--- config.mk ---
export PLATFORM = ihp-sg13g2
export DESIGN_NAME = instr_fetch_unit
export DESIGN_NICKNAME = d
export VERILOG_FILES = /design/src/rtl/instr_fetch_unit_pkg.sv /design/src/rtl/instr_fetch_unit_fifo.sv /design/src/rtl/instr_fetch_unit.sv
export SDC_FILE = /design/constraint.sdc
export NUM_CORES = 1
export LEC_CHECK = 0
export ABC_AREA = 1
export BUFFER_PORTS_ARGS = -buffer_cell sg13g2_buf_2
export CAP_MARGIN = 10
export CORE_MARGIN = 30
export CORE_UTILIZATION = 56
export DETAILED_ROUTE_END_ITERATION = 12
export PLACE_DENSITY = 0.8
export REMOVE_ABC_BUFFERS = 1
export SYNTH_ARGS = -nofsm -noshare
export SYNTH_HDL_FRONTEND = slang
export SYNTH_SLANG_ARGS = --single-unit
--- constraint.sdc ---
create_clock -name clk -period 3.4 [get_ports clk]
set_clock_uncertainty 0.15 [all_clocks]
set_input_delay 0.34 -clock clk [delete_from_list [all_inputs] [get_ports clk]]
set_output_delay 0.34 -clock clk [all_outputs]
set_load 0.1 [all_outputs]
--- src/rtl/instr_fetch_unit_pkg.sv ---
// instr_fetch_unit_pkg
// Shared definitions for the instruction fetch unit: datapath width, the
// fetch step size, the default reset fetch address and the FSM state type.
package instr_fetch_unit_pkg;

  localparam int XLEN        = 32;
  localparam int INSTR_BYTES = 4;

  localparam logic [XLEN-1:0] RESET_PC_DEFAULT = 32'h0000_0000;

  // FETCH: normal issue/accept; FLUSH: dropping responses to requests that
  // were in flight when a redirect happened.
  typedef enum logic {
    FETCH = 1'b0,
    FLUSH = 1'b1
  } fetch_state_e;

endpackage

--- src/rtl/instr_fetch_unit_fifo.sv ---
// fetch_fifo
// Small synchronous FIFO holding fetched {pc, word} pairs.
// Ports:
//   clk, rst_n      clock, asynchronous active-low reset
//   i_push, i_wdata write an entry (accepted when not full, or when full
//                   together with a pop)
//   i_pop           drop the head entry (ignored when empty)
//   i_flush         empty the FIFO; wins over push and pop
//   o_rdata         head entry, combinational
//   o_full/o_empty  occupancy flags
//   o_count         number of stored entries
// DEPTH must be a power of two so the pointers wrap naturally.
module fetch_fifo
  import instr_fetch_unit_pkg::*;
#(
  parameter int WIDTH = 64,
  parameter int DEPTH = 2
) (
  input  logic                       clk,
  input  logic                       rst_n,
  input  logic                       i_push,
  input  logic [WIDTH-1:0]           i_wdata,
  input  logic                       i_pop,
  input  logic                       i_flush,
  output logic [WIDTH-1:0]           o_rdata,
  output logic                       o_full,
  output logic                       o_empty,
  output logic [$clog2(DEPTH+1)-1:0] o_count
);

  localparam int AW = $clog2(DEPTH);
  localparam int CW = $clog2(DEPTH+1);

  logic [WIDTH-1:0] r_mem [DEPTH];
  logic [AW-1:0]    r_wptr;
  logic [AW-1:0]    r_rptr;
  logic [CW-1:0]    r_count;
  logic             w_do_pop;
  logic             w_do_push;

  assign o_full    = (r_count == CW'(DEPTH));
  assign o_empty   = (r_count == '0);
  assign o_count   = r_count;
  assign o_rdata   = r_mem[r_rptr];

  // A pop on a full FIFO frees the slot the same-cycle push lands in.
  assign w_do_pop  = i_pop && !o_empty;
  assign w_do_push = i_push && (!o_full || w_do_pop);

  always_ff @(posedge clk or negedge rst_n) begin
    if (!rst_n) begin
      r_wptr  <= '0;
      r_rptr  <= '0;
      r_count <= '0;
    end else if (i_flush) begin
      r_wptr  <= '0;
      r_rptr  <= '0;
      r_count <= '0;
    end else begin
      if (w_do_push) r_wptr <= r_wptr + AW'(1);
      if (w_do_pop)  r_rptr <= r_rptr + AW'(1);
      if (w_do_push && !w_do_pop)      r_count <= r_count + CW'(1);
      else if (!w_do_push && w_do_pop) r_count <= r_count - CW'(1);
    end
  end

  always_ff @(posedge clk) begin
    if (w_do_push && !i_flush) r_mem[r_wptr] <= i_wdata;
  end

endmodule

--- src/rtl/instr_fetch_unit.sv ---
// instr_fetch_unit
// Issues sequential instruction fetches, buffers returned words in order and
// presents them to the decoder; a redirect restarts fetch at a new address
// and throws away every response still in flight.
// Ports:
//   clk, rst_n                      clock, asynchronous active-low reset
//   imem_req/imem_addr/imem_gnt     request channel; a request completes on
//                                   req & gnt, addr held until then
//   imem_rvalid/imem_rdata          in-order responses
//   redirect/redirect_pc            taken branch/jump target
//   instr_valid/instr/instr_pc      head of the instruction buffer
//   instr_ready                     decoder consumes head on valid & ready
//   misalign_err                    sticky misaligned-redirect flag, only when
//                                   FETCH_MISALIGN_CHECK_EN is defined
// Handshake: a transfer happens on a rising edge where the sender's
// req/valid and the receiver's gnt/ready are both 1; the sender holds its
// payload until then.
module instr_fetch_unit
  import instr_fetch_unit_pkg::*;
#(
  parameter logic [XLEN-1:0] RESET_PC = RESET_PC_DEFAULT,
  parameter int              DEPTH    = 2
) (
  input  logic            clk,
  input  logic            rst_n,
  output logic            imem_req,
  output logic [XLEN-1:0] imem_addr,
  input  logic            imem_gnt,
  input  logic            imem_rvalid,
  input  logic [XLEN-1:0] imem_rdata,
  input  logic            redirect,
  input  logic [XLEN-1:0] redirect_pc,
  output logic            instr_valid,
  output logic [XLEN-1:0] instr,
  output logic [XLEN-1:0] instr_pc,
  input  logic            instr_ready
`ifdef FETCH_MISALIGN_CHECK_EN
  ,
  output logic            misalign_err
`endif
);

  localparam int            CW      = $clog2(DEPTH+1);
  localparam logic [CW:0]   DEPTH_C = (CW+1)'(DEPTH);

  fetch_state_e     r_state;
  fetch_state_e     w_state_next;
  logic [XLEN-1:0]  r_fetch_pc;
  logic [CW-1:0]    r_outstanding;   // every request granted but not answered
  logic [CW-1:0]    r_discard;       // of those, how many must be dropped
  logic [CW-1:0]    w_out_next;
  logic [CW-1:0]    w_count;
  logic [CW:0]      w_inflight;
  logic             w_grant;
  logic             w_rsp;
  logic             w_push;
  logic             w_pop;
  logic             w_full;
  logic             w_empty;
  logic [XLEN-1:0]  w_target;
  logic [2*XLEN-1:0] w_head;

  // Credit: never have more words in flight or buffered than buffer slots,
  // so every response always has a place to land.
  assign w_inflight  = {1'b0, r_outstanding} + {1'b0, w_count};
  assign imem_req    = rst_n && (r_state == FETCH) && (w_inflight < DEPTH_C);
  assign imem_addr   = r_fetch_pc;
  assign w_grant     = imem_req && imem_gnt;
  assign w_rsp       = imem_rvalid && (r_outstanding != '0);

  assign instr_valid = !w_empty && (r_state == FETCH);
  assign instr_pc    = w_head[2*XLEN-1:XLEN];
  assign instr       = w_head[XLEN-1:0];

  // Redirect wins over everything else in the same cycle.
  assign w_push   = w_rsp && (r_state == FETCH) && !redirect && (!w_full || w_pop);
  assign w_pop    = instr_valid && instr_ready && !redirect;
  assign w_target = {redirect_pc[XLEN-1:2], 2'b00};

`ifndef FETCH_MISALIGN_CHECK_EN
  logic w_unused_pc_lsbs;
  assign w_unused_pc_lsbs = ^redirect_pc[1:0];
`endif

  always_comb begin
    w_out_next = r_outstanding;
    if (w_grant && !w_rsp)      w_out_next = r_outstanding + CW'(1);
    else if (!w_grant && w_rsp) w_out_next = r_outstanding - CW'(1);
  end

  always_ff @(posedge clk or negedge rst_n) begin
    if (!rst_n) r_state <= FETCH;
    else        r_state <= w_state_next;
  end

  always_comb begin
    w_state_next = r_state;
    if (redirect) begin
      // Includes a request granted in the redirect cycle itself.
      w_state_next = (w_out_next != '0) ? FLUSH : FETCH;
    end else if ((r_state == FLUSH) && w_rsp && (r_discard == CW'(1))) begin
      w_state_next = FETCH;
    end
  end

  always_ff @(posedge clk or negedge rst_n) begin
    if (!rst_n) begin
      r_fetch_pc    <= RESET_PC;
      r_outstanding <= '0;
      r_discard     <= '0;
    end else begin
      r_outstanding <= w_out_next;
      if (redirect) begin
        r_fetch_pc <= w_target;
        r_discard  <= w_out_next;
      end else begin
        if (w_grant) r_fetch_pc <= r_fetch_pc + XLEN'(INSTR_BYTES);
        if ((r_state == FLUSH) && w_rsp) r_discard <= r_discard - CW'(1);
      end
    end
  end

`ifdef FETCH_MISALIGN_CHECK_EN
  logic r_misalign;
  always_ff @(posedge clk or negedge rst_n) begin
    if (!rst_n)                                r_misalign <= 1'b0;
    else if (redirect && (redirect_pc[1:0] != 2'b00)) r_misalign <= 1'b1;
  end
  assign misalign_err = r_misalign;
`endif

  fetch_fifo #(
    .WIDTH (2*XLEN),
    .DEPTH (DEPTH)
  ) u_fifo (
    .clk     (clk),
    .rst_n   (rst_n),
    .i_push  (w_push),
    .i_wdata ({r_pc_for_rsp(r_fetch_pc, r_outstanding), imem_rdata}),
    .i_pop   (w_pop),
    .i_flush (redirect),
    .o_rdata (w_head),
    .o_full  (w_full),
    .o_empty (w_empty),
    .o_count (w_count)
  );

  // The response being written belongs to the oldest outstanding request:
  // fetch_pc has already moved past every outstanding one.
  function automatic logic [XLEN-1:0] r_pc_for_rsp(input logic [XLEN-1:0] pc,
                                                   input logic [CW-1:0]   outst);
    return pc - (XLEN'(outst) * XLEN'(INSTR_BYTES));
  endfunction

endmodule

# Yosys cells after proc, flatten, opt, wreduce, memory -nomap -nowiden
# Memory sizes are Yosys's and may differ from the RTL's.
# Index checks and enable logic that the tools add are counted.
# W data, S select, Z words.
[op_classes] n_lt_le_gt_ge=1 n_reduce_logical=37 addsub=10 n_eq_ne=2 n_bitwise=1 mux=18
[ops] op="$mux W32" count=2
[ops] op="$add A32 B3 Y32 const B" count=1
[ops] op="$sub A32 B4 Y32" count=1
[ops] op="$logic_and A1 B1 Y1" count=19
[ops] op="$mux W2" count=7
[ops] op="$reduce_bool A2 Y1" count=7
[ops] op="$mux W1" count=9
[ops] op="$logic_not A1 Y1" count=7
[ops] op="$sub A2 B1 Y2 const B" count=3
[ops] op="$add A2 B1 Y2 const B" count=2
[ops] op="$add A2 B2 Y3" count=1
[ops] op="$lt A3 B2 Y1 const B" count=1
[ops] op="$reduce_bool A3 Y1" count=1
[ops] op="$add A1 B1 Y1 const B" count=2
[ops] op="$eq A2 B1 Y1 const B" count=1
[ops] op="$eq A2 B2 Y1 const B" count=1
[ops] op="$logic_not A2 Y1" count=1
[ops] op="$logic_or A1 B1 Y1" count=2
[ops] op="$not A1 Y1" count=1
[word_totals] mem_bits_rw=128 wordCells=77 register_bits=41 mem_count=1 output_inout_bits=98 input_bits=70
[mem_list] memory="u_fifo.r_mem" words=2 width=64 rd=1 rd_clocked_by_memory_dff=0 write_ports=1 line_no="instr_fetch_unit_fifo.sv:34" text="logic [WIDTH-1:0] r_mem [DEPTH];"

# Longest topological paths before layout
# Gate-level depths: netlist (run 1).
[depth] depth_word=13 ltp_mapped=23 mapped_depth_nobuf=22

# Cells and area by module
# From an unflattened synthesis (run 1), not the netlist that was laid out.
[unflattened] cells_unflattened=927 hier_area_um2=15599.2
[modules_own_cells] module="fetch_fifo" instances=1 seq_area_each_um2=6466.5 area_per_inst_um2=11165.8 cells_per_inst=588
[modules_own_cells] module="instr_fetch_unit" instances=1 seq_area_each_um2=1714.6 area_per_inst_um2=4433.3 cells_per_inst=339

# Worst setup path before layout (run 1)
# Ideal clock, no wire load.
[synth_timing] kind="register to register" from="register r_fetch_pc[2], in the netlist imem_addr[2]" to="register r_fetch_pc[31], in the netlist imem_addr[31]" synth_period_minus_slack_ns=3.069 arrival_time_ns=2.798 setup_time_ns=0.121 path_slack_ns=0.331 path_buffers=1 t_required_ns=3.129 path_stages_with_launch=16 cell_sequence="dfrbpq_1 > buf_8 > nand3_1 > nor3_2 > nand4_1 > nor3_2 > nand4_1 > nor3_2 > nand4_1 > nor3_2 > nand4_1 > nor3_2 > nand3_1 > nand2b_2 > nand3_1 > nand2_1"
[synth_between] elab_chain_len=3
[synth_rtl] element="start, declared" line_no="instr_fetch_unit.sv:48" text="logic [XLEN-1:0] r_fetch_pc;"
[synth_rtl] element="start signal, assigned" line_no="instr_fetch_unit.sv:114" text="r_fetch_pc <= w_target;"
[synth_rtl] element="start signal, assigned" line_no="instr_fetch_unit.sv:117" text="if (w_grant) r_fetch_pc <= r_fetch_pc + XLEN'(INSTR_BYTES);"
[synth_rtl] element="$add A32 B3 Y32" line_no="instr_fetch_unit.sv:117"
[synth_rtl] element="$mux W32" line_no="instr_fetch_unit.sv:117"
[synth_rtl] element="$mux W32" line_no="instr_fetch_unit.sv:113" text="if (redirect) begin"
# Every way passes these cells. The select of a mux whose other input is x is not followed.
# A chain may end at the register's enable or synchronous reset.

# Worst setup path in the final report (run 1)
# Same ends and word-level chain as after synthesis.

==> flow_summary.yaml, run 1 <==
outcome:
  outcome: "complete, but fails checks"
  violations_in_the_final_reports: "fanout limit"
pwr:
  leakage_nw: 546
  power_per_cell_area_mw_per_mm2: 448
  max-vdd-ir-drop_v: 0.00696
worst_setup_path:
  critPathRequiredTime_ps: 3500
  criticalPathCategory: "flip-flop to flip-flop"
  crit_path_start: "imem_addr[2]"
  r2r_cells: 15
  worst_r2r_endpoint: "imem_addr[31]"
  crit_fanout: 7
  critical_path_arrival_ps: 3200
  cp-start-kind: "flip-flop"
  worstSetupEndpointType: "flip-flop"
  rr_startpoint: "imem_addr[2]"
  reg2reg_slack_ps: 300
route:
  finalWirelength_um: 32100
  drtPass1Iterations: 4
  vias_per_cell: 5.42
  wire_per_inst_um: 25.3
  drt_first_iter_violations: 263
  antenna_violating_nets_post_route: 0
  route.detailed.drc: 0
  dr_total_vias: 6884
final_layout:
  layout-drive-gt1-share: 0.174
  share_of_the_core_filled_with_cells_in_the_final_layout: 0.744
  area.growth.synth_to_final_pct: 29.9
  fin_nets: 1338
  antenna_diode_instance_count: 0
sta:
  final_period_minus_worst_setup_slack_ps: 3100
  hold_viol: 0
  timing.fmax_mhz: 322
  worst_slew_margin_rel: 0.861
  finalSetupViolCount: 0
  setup_repair_after_global_routing_missed_its_margin: "false"
  slew_at_the_pin_closest_to_its_max_slew_limit_ps: 348
  slew_viol_final: 0
  fanout_violations: 1
  final_sum_of_negative_setup_slack_ps: 0
  layout_worst_path_cycle_share: 0.913
clock_network:
  cts_root_buf: "sg13g2_buf_8"
  worstSkewPairLatency_ps: 370
  clock_sinks: 163
  cts_tree: "done"
  tritoncts.num_buffers: 49
  cts_max_level: 5
  cts_buffer_depth: 3
  worst_setup_hold_path_clk_slew_ps: 30
synth:
  yosys.area.top_type: "sg13g2_dfrbpq_1"
  syn-mean-instance-area_um2: 16.4
  synth-seq-cells: 163
  largest_family_of_logic_cells_by_synthesized_area: "simple AND/OR/NAND/NOR gates"
  synth-xor-area-share: 0.0297
  synth_seq_area_share: 0.545
  synth.top_cells.by_area: "sg13g2_dfrbpq_1 (54%), sg13g2_o21ai_1 (9.2%), sg13g2_nand2_1 (9.1%)"
  netlist_instances: 893
  synthesis.area_mm2: 0.0147
  synth_top_area_share: 0.545
  ys.warnings.count: 1
  area_fraction_in_compound_gates_after_synthesis: 0.124
  synthSimpleGateAreaFrac: 0.150
  synthMuxAreaShare: 0.0829
  ys_types: 25
floorplan:
  row_count: 42
  die_height_um: 222
  design.die.area_mm2: 0.0492
  io_pins: 168
  floorplan.initialDensity: 0.573
  n_tap_cell: 0
  fp.coreArea_mm2: 0.0256
  die-width_um: 222
global_route:
  global_route.usage.total: 0.0852
  grt_overflow: 0
  grt_start_max_net_pins: 17
  grt_first_pass_wirelength_um: 47900
  grt_pass1_vias: 7127
  antenna_violations_before_repair: 0
placed_design:
  routabilityCongestion: 0.559
  detailed_place_hpwl_um: 24200
  count_of_input_and_output_buffers: 161
worst_hold_path:
  min_to: "u_fifo.r_mem[1][31]"
  holdPathStages: 3
  holdCritStartpoint: "imem_rdata[31]"
  worst_hold_path_type: "input port to flip-flop"
flow_run:
  cap_violations: 0
[cell usage after synthesis]
cell	n
sg13g2_nand2_1	183
sg13g2_dfrbpq_1	163
sg13g2_o21ai_1	148
sg13g2_inv_1	106
sg13g2_mux2_1	67
sg13g2_buf_1	54
sg13g2_nor2_1	35
sg13g2_a22oi_1	29
sg13g2_xnor2_1	26
sg13g2_nand3_1	22
sg13g2_a21oi_1	17
sg13g2_nand2b_1	10
sg13g2_nor3_2	7
sg13g2_nand4_1	6
sg13g2_nand3b_1	4
sg13g2_nor3_1	4
sg13g2_xor2_1	4
sg13g2_and2_1	1
sg13g2_buf_4	1
sg13g2_buf_8	1
sg13g2_nand2b_2	1
sg13g2_nor4_1	1
sg13g2_nor4_2	1
sg13g2_tiehi	1
sg13g2_tielo	1
[area by class of cell]
| type | count | area (µm²) |
|---|---|---|
| Fill cell | 1119 | 6560 |
| Clock inverter | 3 | 16.3 |
| Sequential cell | 163 | 7990 |
| Inverter | 106 | 577 |
| Timing Repair Buffer | 254 | 2370 |
| Tie cell | 128 | 929 |
| Multi-Input combinational cell | 566 | 5660 |
| Clock buffer | 49 | 1500 |
[report_power, final]
part	internal, mW	total [mW]	switching (mW)
Combinational	0.693	2.89	2.19
Clock	1.40	2.03	0.637
Sequential	3.40	3.62	0.217
[metal layers]
layer / part of all wire / GRT usage / routed length, µm
Metal3: 0.44 / 0.134 / 14100
Metal2: 0.53 / 0.215 / 17100
Metal5: 0.00034 / 0 / 11
Metal4: 0.029 / 0 / 936
[cell families after synthesis]
logic type,count (synthesis)
and+or+nand+nor,275
AOI/OAI and AO/OA,194
DFF,163
buffers and inverters,162
muxes,67
xor gates and xnor gates,30
other,2
[worst max path at each step]
stage,end,slack (ps),cells past startpoint
floorplan,u_fifo.r_mem[0][57],180,7
global placement,imem_addr[31],430,14
detailed placement,imem_addr[31],290,14
CTS,u_fifo.r_mem[1][62],260,21
global route,u_fifo.r_mem[1][62],30,22
finish,imem_addr[31],300,15
[placed cells by master, fill, tap and decap left out, types with 22 or more instances in the layout]
master and instances:
sg13g2_buf_1 66, sg13g2_mux2_1 67, sg13g2_xnor2_1 26, sg13g2_buf_8 33, sg13g2_nand3_1 22, sg13g2_o21ai_1 148, sg13g2_inv_1 109, sg13g2_buf_2 162
sg13g2_a22oi_1 29, sg13g2_nand2_1 182, sg13g2_dfrbpq_1 163, sg13g2_tiehi 124, sg13g2_dlygate4sd3_1 26, sg13g2_nor2_1 35
[per-stage QoR]
step	hold slack [ps]	std cells	area [µm²]	power (mW)	setup WS [ps]
2_1_floorplan	118	963	15200	5.85	180
3_3_place_gp	127	1187	17100	6.46	432
3_5_place_dp	131	1187	17100	6.51	288
4_1_cts	1.42	1265	19000	8.57	263
5_1_grt	4.71	1269	19000	8.86	28.6
6_report	22.3	1269	19000	8.54	297
[sequential cells by signal, indices dropped and copies added, names as in the netlist]
register,flops
u_fifo.r_mem,124
imem_addr,30
r_discard,2
r_outstanding,2
u_fifo.o_count,2
r_state,1
u_fifo.r_rptr,1
u_fifo.r_wptr,1
[critical path, stage by stage, from the launching register on]
cell and delay [ps]:
sg13g2_dfrbpq_1 260, sg13g2_nand3_1 240, sg13g2_nor3_2 180, sg13g2_nand4_1 260, sg13g2_nor3_2 170, sg13g2_nand4_1 260, sg13g2_nor3_2 200, sg13g2_nand4_1 180
sg13g2_buf_2 130, sg13g2_nor3_2 150, sg13g2_nand4_1 230, sg13g2_nor3_2 240, sg13g2_nand3_1 170, sg13g2_nand2b_2 50, sg13g2_nand3_1 70, sg13g2_nand2_1 40
[repair_timing]
action                     CTS  global route
setup buffers                0             4
gates resized for setup      0             1
hold buffers                26             0
hold endpoints to repair    45             0
setup endpoints to repair    0            15
(Power assumes the default switching activity.)
==> run 2, diff against run 1 <==
--- a/config.mk
+++ b/config.mk
@@ -8,6 +8,7 @@
 export ABC_AREA = 1
 export BUFFER_PORTS_ARGS = -buffer_cell sg13g2_buf_2
 export CAP_MARGIN = 10
+export CORE_ASPECT_RATIO = 0.9
 export CORE_MARGIN = 30
 export CORE_UTILIZATION = 56
 export DETAILED_ROUTE_END_ITERATION = 12
==> constraint.sdc (replaced) <==
create_clock -name clk -period 3.5 [get_ports clk]
set_clock_uncertainty 0.15 [all_clocks]
set_input_delay 0.35 -clock clk [delete_from_list [all_inputs] [get_ports clk]]
set_output_delay 0.35 -clock clk [all_outputs]
set_load 0.1 [all_outputs]
==> run 2 against run 1 <==
The flow still finishes with violations (fanout limit). Largest cell class unchanged. Design area is 1.6% lower. Critical path depth did not move. Largest power group unchanged. Maximum frequency decreased by 1.3%.
==> flow_summary.yaml, run 2 (synthesized netlist as in run 1, its figures left out) <==
sta:
  worst_slew_margin_rel: 0.866
  timing.fmax_mhz: 318
  worst_slack_setup_final_ps: 358
  setup_repair_after_global_routing_missed_its_margin: "false"
  final_sum_of_negative_setup_slack_ps: 0
  final_period_minus_worst_setup_slack_ps: 3140
  fanout_violations: 1
  final.hold.worst_slack_ps: 27.0
  slew_viol_final: 0
  finalSetupViolCount: 0
  hold_viol: 0
  slew_at_the_pin_closest_to_its_max_slew_limit_ps: 335
  layout_worst_path_cycle_share: 0.898
clock_network:
  clock_sinks: 163
  cts_buffer_depth: 3
  cts_root_buf: "sg13g2_buf_8"
  cts_max_level: 5
  cts_tree: "done"
  tritoncts.num_buffers: 49
  worstSkewPairLatency_ps: 370
  worst_setup_hold_path_clk_slew_ps: 30
route:
  route.detailed.drc: 0
  vias_per_cell: 5.40
  dr_total_vias: 6760
  drt_first_iter_violations: 220
  finalWirelength_um: 31200
  antenna_violating_nets_post_route: 0
  drtPass1Iterations: 4
  wire_per_inst_um: 24.9
placed_design:
  count_of_input_and_output_buffers: 161
  dp_slack_ps: 336
  numPlacedInstances: 1190
  placedInstanceArea_mm2: 0.0171
  routabilityCongestion: 0.563
  detailed_place_hpwl_um: 24400
global_route:
  global_route.usage.total: 0.0826
  grt_first_pass_wirelength_um: 46900
  antenna_violations_before_repair: 0
  grt_start_max_net_pins: 17
  grt_overflow: 0
  grt_pass1_vias: 6990
floorplan:
  row_count: 40
  io_pins: 168
  fp.coreArea_mm2: 0.0257
  n_tap_cell: 0
  floorplan.initialDensity: 0.571
  die_height_um: 214
  die-width_um: 231
  design.die.area_mm2: 0.0492
worst_setup_path:
  cp-start-kind: "flip-flop"
  criticalPathCategory: "flip-flop to flip-flop"
  critical_path_arrival_ps: 3250
  worstSetupEndpointType: "flip-flop"
  crit_fanout: 7
  critPathRequiredTime_ps: 3600
final_layout:
  mostFrequentLayoutCell: "sg13g2_nand2_1"
  layout-drive-gt1-share: 0.176
  antenna_diode_instance_count: 0
  largest-register: "u_fifo.r_mem"
  post_layout_cell_count: 1252
  finalInstanceArea_mm2: 0.0187
  share_of_the_core_filled_with_cells_in_the_final_layout: 0.729
  area.growth.synth_to_final_pct: 27.8
  most-common-layout-cells: "sg13g2_nand2_1 (183), sg13g2_dfrbpq_1 (163), sg13g2_buf_2 (162)"
  largest_register_ff_count: 124
  fin_nets: 1321
worst_hold_path:
  worst_hold_path_type: "input port to flip-flop"
outcome:
  violations_in_the_final_reports: "fanout limit"
  outcome: "complete, but fails checks"
pwr:
  total_power_mw: 8.26
  power_per_cell_area_mw_per_mm2: 441
  max-vdd-ir-drop_v: 0.00489
  leakage_nw: 565
flow_run:
  cap_violations: 0
-- run 2: changes by cell type in the layout (fill, tap and decap cells not counted), sizes merged --
cell	delta
buf	+3
dlygate4sd3	-20
-- run 2: timing repair --
action	4_1_cts	5_1_grt
endpoints found under the hold margin	7	0
resized for setup	0	0
setup endpoints to repair	0	2
hold buffers	6	0
setup buffers	0	4
-- run 2: path summary, 6_finish.rpt --
path	from	end	slack, ps	cells past startpoint
setup / recovery	imem_addr[2]	imem_addr[31]	360	15
hold / removal	imem_rdata[11]	u_fifo.r_mem[1][11]	30	3
setup reg to reg	imem_addr[2]	imem_addr[31]	360	15
hold reg to reg	u_fifo.r_mem[1][31]	u_fifo.r_mem[1][31]	140	2
max in group asynchronous	rst_n	r_outstanding[0]	2590	3
min in group asynchronous	rst_n	imem_addr[31]	90	1
-- run 2: worst max-delay path: stages, from the launching register on --
cell and delay, ps:
sg13g2_dfrbpq_1 250, sg13g2_nand3_1 240, sg13g2_nor3_2 190, sg13g2_nand4_1 240
sg13g2_nor3_2 180, sg13g2_nand4_1 270, sg13g2_nor3_2 200, sg13g2_nand4_1 160
sg13g2_buf_2 120, sg13g2_nor3_2 160, sg13g2_nand4_1 270, sg13g2_nor3_2 250
sg13g2_nand3_1 190, sg13g2_nand2b_2 50, sg13g2_nand3_1 70, sg13g2_nand2_1 40
-- run 2: routing by layer --
| layer | wire length (µm) | GRT usage |
|---|---|---|
| Metal2 | 16400 | 0.197 |
| Metal3 | 14000 | 0.138 |
| Metal4 | 844 | 0.00286 |
| Metal5 | 0 | 0 |
-- run 2: cell type report --
type / instances / area, µm²
sequential: 163 / 7990
fill: 1151 / 6950
multi-input combinational: 566 / 5660
timing repair buffer: 237 / 2070
clock buffer: 49 / 1500
tie: 128 / 929
inverter: 106 / 577
clock inverter: 3 / 16.3
-- run 2: report_power, final --
| group | internal, mW | switching [mW] |
|---|---|---|
| clock | 1.36 | 0.606 |
| combinational | 0.662 | 2.12 |
| sequential | 3.30 | 0.212 |
==> run 3, diff against run 2 <==
--- a/config.mk
+++ b/config.mk
@@ -10,9 +10,10 @@
 export CAP_MARGIN = 10
 export CORE_ASPECT_RATIO = 0.9
 export CORE_MARGIN = 30
-export CORE_UTILIZATION = 56
+export CORE_UTILIZATION = 57
+export CTS_BUF_LIST = sg13g2_buf_8
 export DETAILED_ROUTE_END_ITERATION = 12
-export PLACE_DENSITY = 0.8
+export PLACE_DENSITY = 0.82
 export REMOVE_ABC_BUFFERS = 1
 export SYNTH_ARGS = -nofsm -noshare
 export SYNTH_HDL_FRONTEND = slang
==> constraint.sdc (replaced) <==
create_clock -name clk -period 3.5 [get_ports clk]
set_clock_uncertainty 0.15 [all_clocks]
set_input_delay 0.35 -clock clk [delete_from_list [all_inputs] [get_ports clk]]
set_output_delay 0.35 -clock clk [all_outputs]
set_load 0.005 [all_outputs]
==> run 3 against run 2 <==
The flow still finishes with violations (fanout limit). Design area is 2.5% lower. Sequential share of layout area grew 1.1 points. Via count fell by 0.74%. First-iteration DRC count rose by 32%. Critical endpoint unchanged.
==> flow_summary.yaml, run 3 (synthesized netlist as in run 1, its figures left out) <==
sta:
  worst_slack_setup_final_ps: 316
  fanout_violations: 1
  timing.fmax_mhz: 314
  setup_repair_after_global_routing_missed_its_margin: "false"
  final_period_minus_worst_setup_slack_ps: 3180
  final_sum_of_negative_setup_slack_ps: 0
  slew_at_the_pin_closest_to_its_max_slew_limit_ps: 391
  hold_viol: 0
  finalSetupViolCount: 0
  final.hold.worst_slack_ps: 62.7
  worst_slew_margin_rel: 0.844
  slew_viol_final: 0
  layout_worst_path_cycle_share: 0.910
pwr:
  power.combinational.fraction: 0.204
  total_power_mw: 6.41
  intPower_mw: 4.97
  power_per_cell_area_mw_per_mm2: 351
  sw_frac_of_total: 0.225
  leakage_nw: 559
  clock_power_share: 0.248
  power_spent_charging_and_discharging_nets_mw: 1.44
  max-vdd-ir-drop_v: 0.00841
  seq_power_share: 0.548
route:
  metal4_wire_len_um: 809
  metal3_wirelength_um: 13600
  finalWirelength_um: 30700
  drt_first_iter_violations: 290
  route.detailed.drc: 0
  wire_per_inst_um: 24.7
  antenna_violating_nets_post_route: 0
  vias_per_cell: 5.40
  drt-metal2-wl_um: 16300
  drtPass1Iterations: 4
  dr_total_vias: 6710
placed_design:
  numPlacedInstances: 1188
  count_of_input_and_output_buffers: 161
  detailed_place_hpwl_um: 24300
  routabilityCongestion: 0.553
  dp_slack_ps: 298
  placedInstanceArea_mm2: 0.0171
global_route:
  grt_start_max_net_pins: 17
  global_route.usage.total: 0.0832
  grt_overflow: 0
  grt_pass1_vias: 6936
  antenna_violations_before_repair: 0
  grt_first_pass_wirelength_um: 46300
worst_setup_path:
  critical_path.cell_chain: "nand3_1, nor3_2, nand4_1, nor3_2, nand4_1, nor3_2, nand4_1, buf_2, nor3_2, nand4_1, nor3_2, nand3_1, nand2b_2, nand3_1, nand2_1"
  cp-start-kind: "flip-flop"
  crit_fanout: 7
  timing.critical_path.max_delay_family: "simple AND/OR/NAND/NOR gates"
  critPathBufInv: 1
  crit_path_start: "imem_addr[2]"
  crit_top_cell: "sg13g2_nor3_2"
  critical_path.max_stage_delay_ps: 280
  critical_path_arrival_ps: 3220
  rr_startpoint: "imem_addr[2]"
  criticalPathCategory: "flip-flop to flip-flop"
  slowest_stage: "sg13g2_nand4_1"
  worstSetupEndpointType: "flip-flop"
  critPathRequiredTime_ps: 3540
final_layout:
  most-common-layout-cells: "sg13g2_nand2_1 (182), sg13g2_dfrbpq_1 (163), sg13g2_buf_2 (162)"
  share_of_the_core_filled_with_cells_in_the_final_layout: 0.718
  fin_nets: 1312
  area.growth.synth_to_final_pct: 24.6
  largest_register_ff_count: 124
  largest-register: "u_fifo.r_mem"
  final-seq-area_mm2: 0.00799
  mostFrequentLayoutCell: "sg13g2_nand2_1"
  antenna_diode_instance_count: 0
  final.fill_count: 1201
  post_layout_cell_count: 1243
  layout-drive-gt1-share: 0.179
  multi_input_comb_area_mm2: 0.00567
  finalInstanceArea_mm2: 0.0183
clock_network:
  cts_max_level: 5
  cts_root_buf: "sg13g2_buf_8"
  worstSkewPairLatency_ps: 310
  cts_tree: "done"
  postCtsHoldBufs: 0
  tritoncts.num_buffers: 49
  clock_sinks: 163
  worst_setup_hold_path_clk_slew_ps: 30
  cts_buffer_depth: 3
floorplan:
  fp.coreArea_mm2: 0.0255
  die-width_um: 229
  row_count: 40
  design.die.area_mm2: 0.0486
  floorplan.initialDensity: 0.576
  die_height_um: 212
  io_pins: 168
  n_tap_cell: 0
worst_hold_path:
  holdCritStartpoint: "redirect_pc[2]"
  worst_hold_path_type: "input port to flip-flop"
outcome:
  outcome: "complete, but fails checks"
  violations_in_the_final_reports: "fanout limit"
flow_run:
  cap_violations: 0
## run 3: final cells by class
cell class / instances / area share
clock buffers: 49 / 0.0632
flip-flops and latches: 163 / 0.437
inverters: 106 / 0.0316
repair buffers: 228 / 0.107
multi-input cells: 566 / 0.310
tie cells: 128 / 0.0508
clock inverters: 3 / 0.000893
## run 3: worst paths after layout
path / endpoint / cells past startpoint / slack, ps
max: imem_addr[31] / 15 / 320
min in group asynchronous: imem_addr[31] / 1 / 160
max reg2reg: imem_addr[31] / 15 / 320
max in group asynchronous: imem_addr[12] / 4 / 2250
min reg2reg: u_fifo.r_mem[1][19] / 2 / 140
min: imem_addr[2] / 3 / 60
## run 3: worst min-delay path, stage by stage
cell and delay [ps]:
sg13g2_buf_2 60, sg13g2_inv_1 30, sg13g2_o21ai_1 50
## run 3: layer usage
| metal | track usage | part of all wire |
|---|---|---|
| Metal4 | 0.00117 | 0.026 |
| Metal5 | 0 | 0 |
| Metal3 | 0.137 | 0.44 |
| Metal2 | 0.201 | 0.53 |
## run 3: power groups by stage
stage          logic (mW)  registers [mW]  clock network, mW
3_5_place_dp         1.33            3.53                  0
5_1_grt              1.48            3.55               1.68
2_1_floorplan       0.741            3.49                  0
6_report             1.31            3.51               1.59
3_3_place_gp         1.30            3.51                  0
4_1_cts              1.34            3.51               1.60
## run 3: repair_timing
action	CTS	global route
endpoints found under the setup margin	0	6
setup buffers	0	3
resized for setup	0	2
